`config.mk`:
```
export PLATFORM = asap7
export DESIGN_NAME = key_entry_display
export DESIGN_NICKNAME = d
export VERILOG_FILES = /design/src/rtl/key_entry_pkg.sv /design/src/rtl/digit_refresh_mux.sv /design/src/rtl/key_entry_display.sv
export SDC_FILE = /design/constraint.sdc
export NUM_CORES = 1
export LEC_CHECK = 0
export BUFFER_PORTS_ARGS = -buffer_cell BUFx2_ASAP7_75t_R
export CAP_MARGIN = 20
export CORE_ASPECT_RATIO = 1.1
export CORE_UTILIZATION = 45
export CORNER = WC
export CTS_CLUSTER_SIZE = 40
export DETAILED_ROUTE_END_ITERATION = 6
export PLACE_DENSITY = 0.71
export SYNTH_ARGS = -nofsm -noshare
export SYNTH_HDL_FRONTEND = slang
export SYNTH_SLANG_ARGS = --single-unit
```
`constraint.sdc`:
```
# times in ps, capacitances in fF
create_clock -name clk -period 390 [get_ports clk]
set_input_delay 39 -clock clk [delete_from_list [all_inputs] [get_ports clk]]
set_output_delay 39 -clock clk [all_outputs]
set_load 1 [all_outputs]
```
`src/rtl/key_entry_pkg.sv`:
```
// Shared constants for the keypad entry buffer and its multiplexed display.
package key_entry_pkg;

    localparam int DIGIT_W = 4;

    localparam logic [DIGIT_W-1:0] KEY_CLR  = 4'hE;
    localparam logic [DIGIT_W-1:0] KEY_BKSP = 4'hF;

    function automatic int count_w(input int n);
        return $clog2(n + 1);
    endfunction

endpackage

```
`src/rtl/digit_refresh_mux.sv`:
```
// Free-running digit scan: refresh counter, digit index and blanked
// active-low one-hot digit enables.
module digit_refresh_mux
    import key_entry_pkg::*;
#(
    parameter int NUM_DIGITS  = 4,
    parameter int REFRESH_DIV = 10
) (
    input  logic                           clk,
    input  logic                           reset,
    input  logic [count_w(NUM_DIGITS)-1:0] count,
    output logic [$clog2(NUM_DIGITS)-1:0]  idx,
    output logic [NUM_DIGITS-1:0]          an
);

    localparam int RW = (REFRESH_DIV > 1) ? $clog2(REFRESH_DIV) : 1;
    localparam int IW = $clog2(NUM_DIGITS);

    logic [RW-1:0]         ref_cnt;
    logic                  wrap;
    logic [NUM_DIGITS-1:0] onehot;
    logic                  lit;

    assign wrap = (ref_cnt == RW'(REFRESH_DIV - 1));
    // Positions at or above count are leading blanks.
    assign lit  = (int'(idx) < int'(count));

    always_comb begin
        onehot      = '0;
        onehot[idx] = 1'b1;
    end

    always_ff @(posedge clk) begin
        if (!reset) begin
            ref_cnt <= '0;
            idx     <= '0;
            an      <= '1;
        end else begin
            ref_cnt <= wrap ? '0 : ref_cnt + 1'b1;
            if (wrap) begin
                idx <= (idx == IW'(NUM_DIGITS - 1)) ? '0 : idx + 1'b1;
            end
            an <= lit ? ~onehot : '1;
        end
    end

endmodule

```
`src/rtl/key_entry_display.sv`:
```
// Keypad digit buffer with clear/backspace editing, scanned onto a
// common-segment multi-digit display.
module key_entry_display
    import key_entry_pkg::*;
#(
    parameter int NUM_DIGITS  = 4,
    parameter int REFRESH_DIV = 10
) (
    input  logic                           clk,
    input  logic                           reset,
    input  logic [DIGIT_W-1:0]             code,
    input  logic                           reg_load,
    output logic [DIGIT_W-1:0]             seg_code,
    output logic [NUM_DIGITS-1:0]          an,
    output logic [count_w(NUM_DIGITS)-1:0] count,
    output logic                           full
);

    localparam int CW = count_w(NUM_DIGITS);
    localparam int IW = $clog2(NUM_DIGITS);

    logic [NUM_DIGITS-1:0][DIGIT_W-1:0] d;
    logic                               reg_load_d;
    logic                               load_evt;
    logic [IW-1:0]                      idx;

    // A held strobe counts once: only its rising edge is an event.
    assign load_evt = reg_load & ~reg_load_d;
    assign full     = (count == CW'(NUM_DIGITS));

    always_ff @(posedge clk) begin
        if (!reset) begin
            d          <= '0;
            count      <= '0;
            reg_load_d <= 1'b0;
            seg_code   <= '0;
        end else begin
            reg_load_d <= reg_load;
            seg_code   <= d[idx];
            if (load_evt) begin
                unique case (1'b1)
                    (code == KEY_CLR): begin
                        d     <= '0;
                        count <= '0;
                    end
                    (code == KEY_BKSP): begin
                        if (count != '0) begin
                            d     <= {DIGIT_W'(0), d[NUM_DIGITS-1:1]};
                            count <= count - 1'b1;
                        end
                    end
                    default: begin
                        d <= {d[NUM_DIGITS-2:0], code};
                        if (!full) begin
                            count <= count + 1'b1;
                        end
                    end
                endcase
            end
        end
    end

    digit_refresh_mux #(
        .NUM_DIGITS  (NUM_DIGITS),
        .REFRESH_DIV (REFRESH_DIV)
    ) u_refresh (
        .clk   (clk),
        .reset (reset),
        .count (count),
        .idx   (idx),
        .an    (an)
    );

endmodule

```
## Word-level counts from Yosys, hierarchy flattened

Cells that the tools add are included.

| storage, ports and cells | value |
|---|---|
| output and inout bits | 12 |
| word-level logic and storage cells | 44 |
| bits of input ports | 7 |
| bits in registers | 34 |

| operators by class | value |
|---|---|
| equal/unequal tests | 7 |
| add/sub/neg operators | 4 |
| muxes and demuxes | 10 |
| reduce and logical (&&, ||, !) cells | 6 |
| magnitude comparators | 3 |
| bitwise operators | 4 |

Operators by type and width:

| cell | number |
|---|---|
| $pmux 16 s2 | 1 |
| $mux 16 | 1 |
| $eq 4x4->1 const B | 3 |
| $bmux 4 s2 | 1 |
| $mux 3 | 2 |
| $pmux 3 s2 | 1 |
| $add 4x1->4 const B | 1 |
| $mux 4 | 1 |
| $not 4->4 | 1 |
| $reduce_and 2->1 | 2 |
| $add 3x1->3 const B | 1 |
| $eq 3x3->1 const B | 1 |
| $lt 2x3->1 | 1 |
| $lt 2x3->1 const B | 1 |
| $ne 3x1->1 const B | 1 |
| $reduce_and 3->1 | 1 |
| $reduce_bool 3->1 | 1 |
| $sub 3x1->3 const B | 1 |
| $add 2x1->2 const B | 1 |
| $demux 1 s2 | 1 |
| $eq 2x2->1 const B | 1 |
| $ge 2x1->1 const B | 1 |
| $mux 2 | 1 |
| $ne 2x1->1 const B | 1 |
| other kinds (5) | 6 |

## Longest topological paths before layout

Gate-level depths: netlist of the first run.

| depth | value |
|---|---|
| depth after elaboration | 5 |
| gate-level depth with buffers | 8 |
| mapped depth without buffers | 7 |

## Modules after synthesis

Synthesis of the first run repeated with hierarchy kept, for this count alone.

| unflattened totals | value |
|---|---|
| cells, all modules | 205 |
| area total of the unflattened synthesis | 25.894 µm² |

By module, submodules not included:

| module | seq. area each (µm²) | cells each | times used | area an instance (µm²) |
|---|---|---|---|---|
| key_entry_display | 6.998 | 156 | 1 | 19.523 |
| digit_refresh_mux | 2.916 | 49 | 1 | 6.371 |

## Least setup slack after synthesis of the first run

No wires, ideal clock.

| timing path | value |
|---|---|
| path kind | input port to flip-flop |
| start | input port code[0] |
| end | register count[2] |
| stages on the path | 8 |
| buffers on the path | 1 |
| arrival | 365.8 ps |
| required time | 361.3 ps |
| setup slack | -4.6 ps |
| library setup time | 28.7 ps |
| cells stage by stage | AND4x2 -> BUFx6f -> INVx2 -> FAx1 -> XOR2x2 -> XNOR2x2 -> AND5x1 -> AO21x1 |

| on the way | value |
|---|---|
| word-level cells in the longest chain between the ends | 3 |
| elaborated cells on any way between the ends | 6 |
| classes of those cells | eq/ne (4); mux (1); reduce/logical (1) |

RTL lines:

| element | line | text |
|---|---|---|
| from (decl) | key_entry_display.sv:11 | `input logic [DIGIT_W-1:0] code,` |
| $eq 4x4->1, on equally long branches | key_entry_display.sv:42, key_entry_display.sv:46 |  |
| $ne 3x1->1 (no line) or $ne 2x1->1 (tied branches) | - |  |
| $reduce_and 3->1 (no line) | - |  |
| to (signal assigned) | key_entry_display.sv:49 | `count <= count - 1'b1;` |
| to (signal assigned) | key_entry_display.sv:55 | `count <= count + 1'b1;` |
| to (decl) | key_entry_display.sv:15 | `output logic [count_w(NUM_DIGITS)-1:0] count,` |

Parallel ways exist; a longest one is shown, timed or not.
A chain may end at the register's enable or synchronous reset.

## Final worst setup path of the first run

| timing path | value |
|---|---|
| start | register count[0] |
| end | register d[10] (netlist name) |

| on the way | value |
|---|---|
| word-level cells in the longest chain between the ends | 3 |

RTL lines:

| element | line | text |
|---|---|---|
| $reduce_bool 3->1 | key_entry_display.sv:47 | `if (count != '0) begin` |
| $ne 2x1->1 (no line) | - |  |
| $reduce_and 2->1 (no line) | - |  |
| to (signal assigned) | key_entry_display.sv:48 | `d <= {DIGIT_W'(0), d[NUM_DIGITS-1:1]};` |
| to (signal assigned) | key_entry_display.sv:53 | `d <= {d[NUM_DIGITS-2:0], code};` |
| to (decl) | key_entry_display.sv:22 | `logic [NUM_DIGITS-1:0][DIGIT_W-1:0] d;` |

No other way between the ends.

==> results of run 1 <==
layout make-up:
cell class / count / area share (%)
multi-input cells: 117 / 43.0
flip-flops and latches: 34 / 34.5
repair buffers: 37 / 9.75
well taps: 56 / 5.69
inverters: 26 / 4.06
clock buffers: 7 / 2.69
clock inverters: 1 / 0.254
registers in the layout (all words and copies together), names as in the netlist:
name               flops
count                  3
seg_code               4
u_refresh.an           4
reg_load_d             1
u_refresh.ref_cnt      4
u_refresh.idx          2
d                     16
logic make-up (layout without fill, tap and decap cells):
kind of cell	count (synthesis)	after routing	share of synthesized area (%)
AOI/OAI and AO/OA	53	53	23.9
adders and majority gates	1	1	0.799
and+or+nand+nor	58	58	20.6
xor gates and xnor gates	5	5	3.14
buffers and inverters	51	71	12.8
DFF	34	34	38.8
power breakdown:
| group | total, mW | switching, mW | leakage (nW) | internal [mW] |
|---|---|---|---|---|
| clock | 0.0555 | 0.0276 | 14.3 | 0.0279 |
| sequential | 0.0920 | 0.00520 | 94.2 | 0.0867 |
| combinational | 0.0275 | 0.0126 | 240 | 0.0147 |
per-layer routing:
metal / track usage [%] / part of all wire, % / up-vias
M1: - / - / 708
M2: 13.7 / 42 / 891
M3: 11.7 / 48 / 67
M4: 2.30 / 6.9 / 20
M5: 2.07 / 3.3 / 0
M6: 0 / 0 / 0
M7: 0 / 0 / -
worst paths after layout:
check,start,to,slack (ps),depth (start not counted)
max,count[0],d[10],21,5
min,reset,count[1],6,2
max reg2reg,count[0],d[10],21,5
min reg2reg,u_refresh.idx[1],u_refresh.an[2],111,1
timing repair:
item,4_1_cts,5_1_grt
hold buffers,2,0
endpoints found under the hold margin,1,0
endpoints found under the setup margin,0,0
critical path: stages, from the launching register on:
cell and delay [ps]:
DFFHQNx1 119, AND3x1 65, AO21x2 64, BUFx6f 46, NAND2x1 14, OA211x2 53
metrics by stage:
step                power, mW  hold slack [ps]  instances  util, %  setup WS (ps)
finish                  0.175             6.31        278     53.3           21.0
global placement        0.123             81.1        268     51.5           15.9
CTS                     0.176             5.53        278     53.3           20.0
floorplan               0.119             50.0        202        -           4.94
detailed placement      0.123             81.4        268     51.5           9.51
global route            0.181             2.60        278     53.3           4.04
cells in the final DEF, fill, tap and decap left out, types with 3 or more instances in the layout:
cell / count
OA211x2: 21
OA21x2: 9
OR3x1: 10
NAND2x1: 25
INVx1: 25
AO21x1: 8
AND3x1: 7
BUFx2: 39
AND2x2: 4
NOR2x1: 5
DFFHQNx1: 34
OAI22x1: 8
XNOR2x2: 3
==> flow_summary.yaml, run 1 <==
timing:
  timing.fmax_mhz: 2710
  final_hold_viol_count: 0
  final.setup.tns_ps: 0
  rsz0062_at_grt: "false"
  period_share_pct: 94.6
  setup_violations: 0
  finalCriticalPeriod_ps: 369
  timing.slew.headroom_pct: 62.1
  maxSlewViolCount: 0
  tightest_slew_ps: 121
  fin_skew_ps: 9.21
synth:
  ys_ff_latch: 34
  avgSynthCellArea_um2: 0.126
  synth_cells: 202
  synth_area_leaders: "DFFHQNx1 (39%), OA211x2 (9.6%), NAND2x1 (8.6%)"
  synth_top_area_share_pct: 38.8
  yosysSeqAreaShare_pct: 38.8
  synth_warnings: 1
  synthesis.nets: 210
  synth_common_cells: "DFFHQNx1 (34), INVx1 (25), NAND2x1 (25)"
  synthDistinctLibCells: 30
  yosysMostFrequentCell: "DFFHQNx1"
  syn_area_um2: 25.5
  synth_top_area_cell: "DFFHQNx1"
  postSynth.asyncResetShare_pct: 0
  synthFlopType: "DFFHQNx1"
routing:
  vias_per_cell: 6.06
  firstDrtPassIters: 3
  wl_per_cell_um: 1.50
  dr_total_vias: 1686
  ant_nets: 0
  totalWireLength_um: 418
  dr_wl_m3_um: 199
  wirelength_m2_um: 175
  drtIter0Drc: 30
  m4_length_um: 29
  drc_errors: 0
power:
  ir_worst_vdd_mv: 1.33
  cellLeakagePower_nw: 349
  powerDensity_mw_per_mm2: 6100
floorplan:
  design.core.area_um2: 53.9
  die_x_um: 9.18
  die_y_um: 9.90
  start_util_pct: 47.4
  ios: 19
  num_rows: 28
  dieArea_um2: 90.9
run:
  maxCapViolations: 0
layout:
  fillers: 317
  multi_input_area_um2: 12.4
  fin_nets: 229
  diodes: 0
  fin_area_um2: 28.7
  layout-drive-gt1-share_pct: 39.6
  syn_to_final_growth_pct: 12.4
  regArea_um2: 9.91
setup_path:
  critical_path.endpoint_type: "register"
  required_ps: 464
  worstPathArrival_ps: 443
  crit_path_start_kind: "register"
  cp_max_fo: 12
  path_class: "register to register"
placement:
  place_area_um2: 27.7
  place_hpwl_um: 308
  portBuffers: 18
  gp_congestion: 0.517
min_path:
  hp-class: "input pin to register"
cts:
  post_cts_resized: 0
  cts.path.max_buffers: 2
  cts_tree: "done"
  cts.clk_slew.worst_paths_ps: 55
  clkLatencyLatePin_ps: 80
  cts_buffers: 5
  cts_sinks: 34
  h-tree-depth: 2
  post_cts.repair.setup_buffers: 0
  cts-root-buf: "BUFx2"
grt:
  grt_pass1_wl_um: 711
  grt_pass1_vias: 1603
  overflow: 0
  grt.total_usage_pct: 6.09
  grt_max_degree: 22
outcome:
  status: "complete, no violations"
No activity file was read; power rests on OpenSTA's default activity.
==> run 2, diff against run 1 <==
--- a/config.mk
+++ b/config.mk
@@ -12,7 +12,7 @@
 export CORNER = WC
 export CTS_CLUSTER_SIZE = 40
 export DETAILED_ROUTE_END_ITERATION = 6
-export PLACE_DENSITY = 0.71
+export PLACE_DENSITY = 0.68
 export SYNTH_ARGS = -nofsm -noshare
 export SYNTH_HDL_FRONTEND = slang
 export SYNTH_SLANG_ARGS = --single-unit
==> constraint.sdc (replaced) <==
# times in ps, capacitances in fF
create_clock -name clk -period 359 [get_ports clk]
set_input_delay 35.9 -clock clk [delete_from_list [all_inputs] [get_ports clk]]
set_output_delay 35.9 -clock clk [all_outputs]
set_load 1 [all_outputs]
==> flow_summary.yaml, run 2 (synthesis gave the netlist of run 1 again) <==
outcome:
  status: "complete, no violations"
floorplan:
  start_util_pct: 47.4
  design.core.area_um2: 53.9
  num_rows: 28
  die_y_um: 9.90
  die_x_um: 9.18
  ios: 19
  dieArea_um2: 90.9
layout:
  largest_register: "d"
  stdcell_count: 283
  largest_reg_flops: 16
  fin_nets: 236
  syn_to_final_growth_pct: 14.2
  diodes: 0
  final_common_cell: "BUFx2"
  final_cell_mix: "BUFx2 (41), DFFHQNx1 (34), INVx1 (24), NAND2x1 (24), OA211x2 (21)"
  layout-drive-gt1-share_pct: 42.3
run:
  maxCapViolations: 0
power:
  power_mw: 0.174
  powerDensity_mw_per_mm2: 5980
  cellLeakagePower_nw: 358
  ir_worst_vdd_mv: 1.27
setup_path:
  path_class: "register to register"
  crit_path_start_kind: "register"
  required_ps: 413
  critical_path.endpoint_type: "register"
  worstPathArrival_ps: 407
  cp_max_fo: 3
  rrSetupSlack_ps: 6
cts:
  clkLatencyLatePin_ps: 75
  cts_sinks: 34
  cts_tree: "done"
  cts.clk_slew.worst_paths_ps: 46
  cts_buffers: 5
  cts.path.max_buffers: 2
  h-tree-depth: 2
  cts-root-buf: "BUFx2"
timing:
  maxSlewViolCount: 0
  final_hold_viol_count: 0
  timing.slew.headroom_pct: 71.8
  timing.fmax_mhz: 2830
  fin_skew_ps: 6.73
  period_share_pct: 98.3
  worst_slack_ps: 6.09
  hold_slack_ps: 17.0
  rsz0062_at_grt: "false"
  setup_violations: 0
  finalCriticalPeriod_ps: 353
  final.setup.tns_ps: 0
  tightest_slew_ps: 90.4
min_path:
  hp-class: "input pin to register"
grt:
  grt_max_degree: 20
  grt.total_usage_pct: 6.39
  grt_pass1_wl_um: 753
  grt_pass1_vias: 1704
  overflow: 0
routing:
  drc_errors: 0
  vias_per_cell: 6.28
  ant_nets: 0
  firstDrtPassIters: 4
  dr_total_vias: 1776
  totalWireLength_um: 450
  drtIter0Drc: 48
  wl_per_cell_um: 1.59
placement:
  gp_congestion: 0.543
  pre_cts_ws_ps: -21.3
  placed_cells: 274
  portBuffers: 18
  place_hpwl_um: 337
-- run 2: cell count changes in the layout (fill, tap and decap cells not counted), sizes merged --
cell and delta:
BUF +6, INV -1
-- run 2: cell type report --
class	instances	area (µm²)
Tap cell	56	1.63
Fill cell	292	24.7
Sequential cell	34	9.91
Clock buffer	6	0.481
Multi-Input combinational cell	117	12.4
Timing Repair Buffer	44	3.47
Inverter	26	1.22
-- run 2: final timing paths --
path / startpoint / endpoint / cells after the start
setup reg to reg: count[0] / count[2] / 5
hold / removal: reg_load / reg_load_d / 3
setup / recovery: count[0] / count[2] / 5
hold reg to reg: d[13] / d[13] / 2
-- run 2: power by group --
| group | switching [mW] | internal, mW |
|---|---|---|
| clock network | 0.0267 | 0.0151 |
| registers | 0.00463 | 0.0943 |
| logic | 0.0155 | 0.0178 |
| total | 0.0468 | 0.127 |
-- run 2: stage by stage --
stage / cell area [µm²] / util [%]
finish: 29.2 / 54.1
global route: 29.2 / 54.1
global placement: 28.4 / 52.6
detailed placement: 28.4 / 52.6
floorplan: 25.6 / -
CTS: 28.9 / 53.7
-- run 2: worst max-delay path, stage by stage (launching register included) --
cell	delay, ps
DFFHQNx1	107
FAx1	45
XOR2x2	52
XNOR2x2	42
AND5x1	58
AO21x1	26
-- run 2: metal layers --
metal  part of all wire (%)  routed length, µm  GRT usage, %
M7                        0                  0             0
M6                        0                  0             0
M5                      2.4                 11          1.78
M4                      5.8                 26          2.08
M3                       50                226          13.4
M2                       41                185          13.6
-- run 2: repair_timing --
action                     in CTS  in global routing
hold endpoints to repair        1                  3
gates resized for setup         0                  4
setup endpoints to repair       0                  2
hold buffers                    1                  1
setup buffers                   0                  1
==> run 3, diff against run 2 <==
--- a/config.mk
+++ b/config.mk
@@ -5,6 +5,7 @@
 export SDC_FILE = /design/constraint.sdc
 export NUM_CORES = 1
 export LEC_CHECK = 0
+export ABC_AREA = 1
 export BUFFER_PORTS_ARGS = -buffer_cell BUFx2_ASAP7_75t_R
 export CAP_MARGIN = 20
 export CORE_ASPECT_RATIO = 1.1
==> flow_summary.yaml, run 3 <==
grt:
  overflow: 0
  grt_pass1_wl_um: 698
  grt_pass1_vias: 1566
  grt_max_degree: 19
  grt.total_usage_pct: 5.90
routing:
  drc_errors: 0
  vias_per_cell: 5.76
  dr_total_vias: 1675
  ant_nets: 0
  drtIter0Drc: 23
  wl_per_cell_um: 1.41
  firstDrtPassIters: 2
  totalWireLength_um: 409
cts:
  cts.path.max_buffers: 2
  cts-root-buf: "BUFx2"
  cts_tree: "done"
  cts_buffers: 5
  cts_sinks: 34
  post_cts_resized: 0
  h-tree-depth: 2
  clkLatencyLatePin_ps: 76
  cts.clk_slew.worst_paths_ps: 50
layout:
  final_cell_mix: "BUFx2 (39), INVx1 (35), DFFHQNx1 (34)"
  largest_register: "d"
  largest_reg_flops: 16
  fillers: 306
  syn_to_final_growth_pct: 17.3
  final_common_cell: "BUFx2"
  multi_input_area_um2: 12.8
  regArea_um2: 9.91
  diodes: 0
  fin_area_um2: 29.8
  layout-drive-gt1-share_pct: 32.3
  fin_nets: 242
synth:
  synth_warnings: 1
  syn_area_um2: 25.4
  synthesis.nets: 207
  yosysSeqAreaShare_pct: 39.0
  yosysMostFrequentCell: "INVx1"
  avgSynthCellArea_um2: 0.128
  synth_top_area_share_pct: 39.0
  synthDistinctLibCells: 30
  synthFlopType: "DFFHQNx1"
  ys_ff_latch: 34
  synth_area_leaders: "DFFHQNx1 (39%), AOI21x1 (6.4%), AOI22x1 (6.3%)"
  synth_top_area_cell: "DFFHQNx1"
  synth_cells: 199
  postSynth.asyncResetShare_pct: 0
  synth_common_cells: "INVx1 (35), DFFHQNx1 (34), AO21x1 (16)"
timing:
  maxSlewViolCount: 0
  fin_skew_ps: 7.44
  final_hold_viol_count: 0
  tightest_slew_ps: 108
  rsz0062_at_grt: "false"
  setup_violations: 0
  finalCriticalPeriod_ps: 340
  timing.fmax_mhz: 2940
  final.setup.tns_ps: 0
  timing.slew.headroom_pct: 66.2
  period_share_pct: 94.6
setup_path:
  rr_startpoint: "count[1]"
  critical_path.endpoint_type: "primary output"
  crit_path_start_kind: "register"
  path_buf_inv: 3
  worstPathArrival_ps: 304
  rrSetupSlack_ps: 28
  rr_worst_depth: 6
  reg2reg_to: "d[14]"
  cpLargestDelayFamily: "flip-flops"
  required_ps: 323
  path_class: "register to primary output"
  crit_slowest_cell: "DFFHQNx1"
  cp_max_fo: 4
  max_stage_delay_ps: 106
  crit_chain: "INVx2 > NAND2x1 > INVx1 > BUFx2"
power:
  ir_worst_vdd_mv: 1.21
  power_mw: 0.188
  cellLeakagePower_nw: 337
  powerDensity_mw_per_mm2: 6330
run:
  maxCapViolations: 0
min_path:
  holdPathStages: 3
  hp-class: "input pin to register"
  min_to: "reg_load_d"
  min_from: "reg_load"
floorplan:
  die_y_um: 9.88
  num_rows: 28
  design.core.area_um2: 53.9
  die_x_um: 9.16
  dieArea_um2: 90.5
  ios: 19
  start_util_pct: 47.1
placement:
  portBuffers: 18
  place_area_um2: 28.6
  place_hpwl_um: 313
  gp_congestion: 0.499
outcome:
  status: "complete, no violations"
==> run 3: worst register-to-register path: stages (launching register included) <==
cell and delay (ps):
DFFHQNx1 87, AND2x2 39, NAND2x1 17, OAI21x1 43
BUFx6f 52, AO21x1 34, AND3x2 38
==> run 3: metrics by stage <==
step	cells	util (%)	worst slack, ps	hold slack (ps)
finish	291	55.3	19.3	11.4
global route	291	55.3	0.730	5.68
floorplan	199	-	0.265	45.4
detailed placement	277	53.1	10.9	75.3
CTS	289	55.0	4.92	10.4
global placement	277	53.1	14.6	74.6
==> run 3: kinds of logic after synthesis <==
family	share of synthesized area [%]
AO/OA/AOI/OAI	29.0
XOR/XNOR	0.631
adder cells (fa/ha/maj)	1.32
buffers and inverters	10.4
flip-flops	39.0
AND/OR/NAND/NOR	19.6
==> run 3: area by class of cell <==
class,instances,area share [%]
Multi-Input combinational cell,117,43.1
Sequential cell,34,33.3
Timing Repair Buffer,36,9.35
Inverter,40,6.22
Tap cell,56,5.48
Clock buffer,8,2.55
==> run 3: per-layer routing <==
metal  wire (µm)  GRT usage [%]  part of all wire, %  vias to the layer above
M5            11           1.88                  2.7                        0
M3           194           11.1                   47                       55
M2           181           13.8                   44                      887
M7             0              0                    0                        -
M6             0              0                    0                        0
M4            22           1.94                  5.4                       14
M1             -              -                    -                      719
==> run 3: where the power goes <==
| part | switching (mW) | total (mW) | leakage (nW) | internal (mW) |
|---|---|---|---|---|
| sequential | 0.00310 | 0.0977 | 95.2 | 0.0945 |
| clock | 0.0286 | 0.0548 | 11.8 | 0.0263 |
| combinational | 0.0197 | 0.0359 | 230 | 0.0160 |
==> run 3: how the worst max path moves through the flow <==
stage,from,endpoint,slack (ps),cells past startpoint
2_1_floorplan,count[0],count[0],0.3,7
3_3_place_gp,count[1],count[0],15,7
3_5_place_dp,count[1],count[0],11,7
4_1_cts,count[1],d[12],5,6
5_1_grt,count[2],full,0.7,4
6_report,count[2],full,19,4
==> run 3: timing repair <==
item	4_1_cts	5_1_grt
hold buffers	4	0
setup buffers	0	2
hold endpoints to repair	4	0
endpoints found under the setup margin	0	5
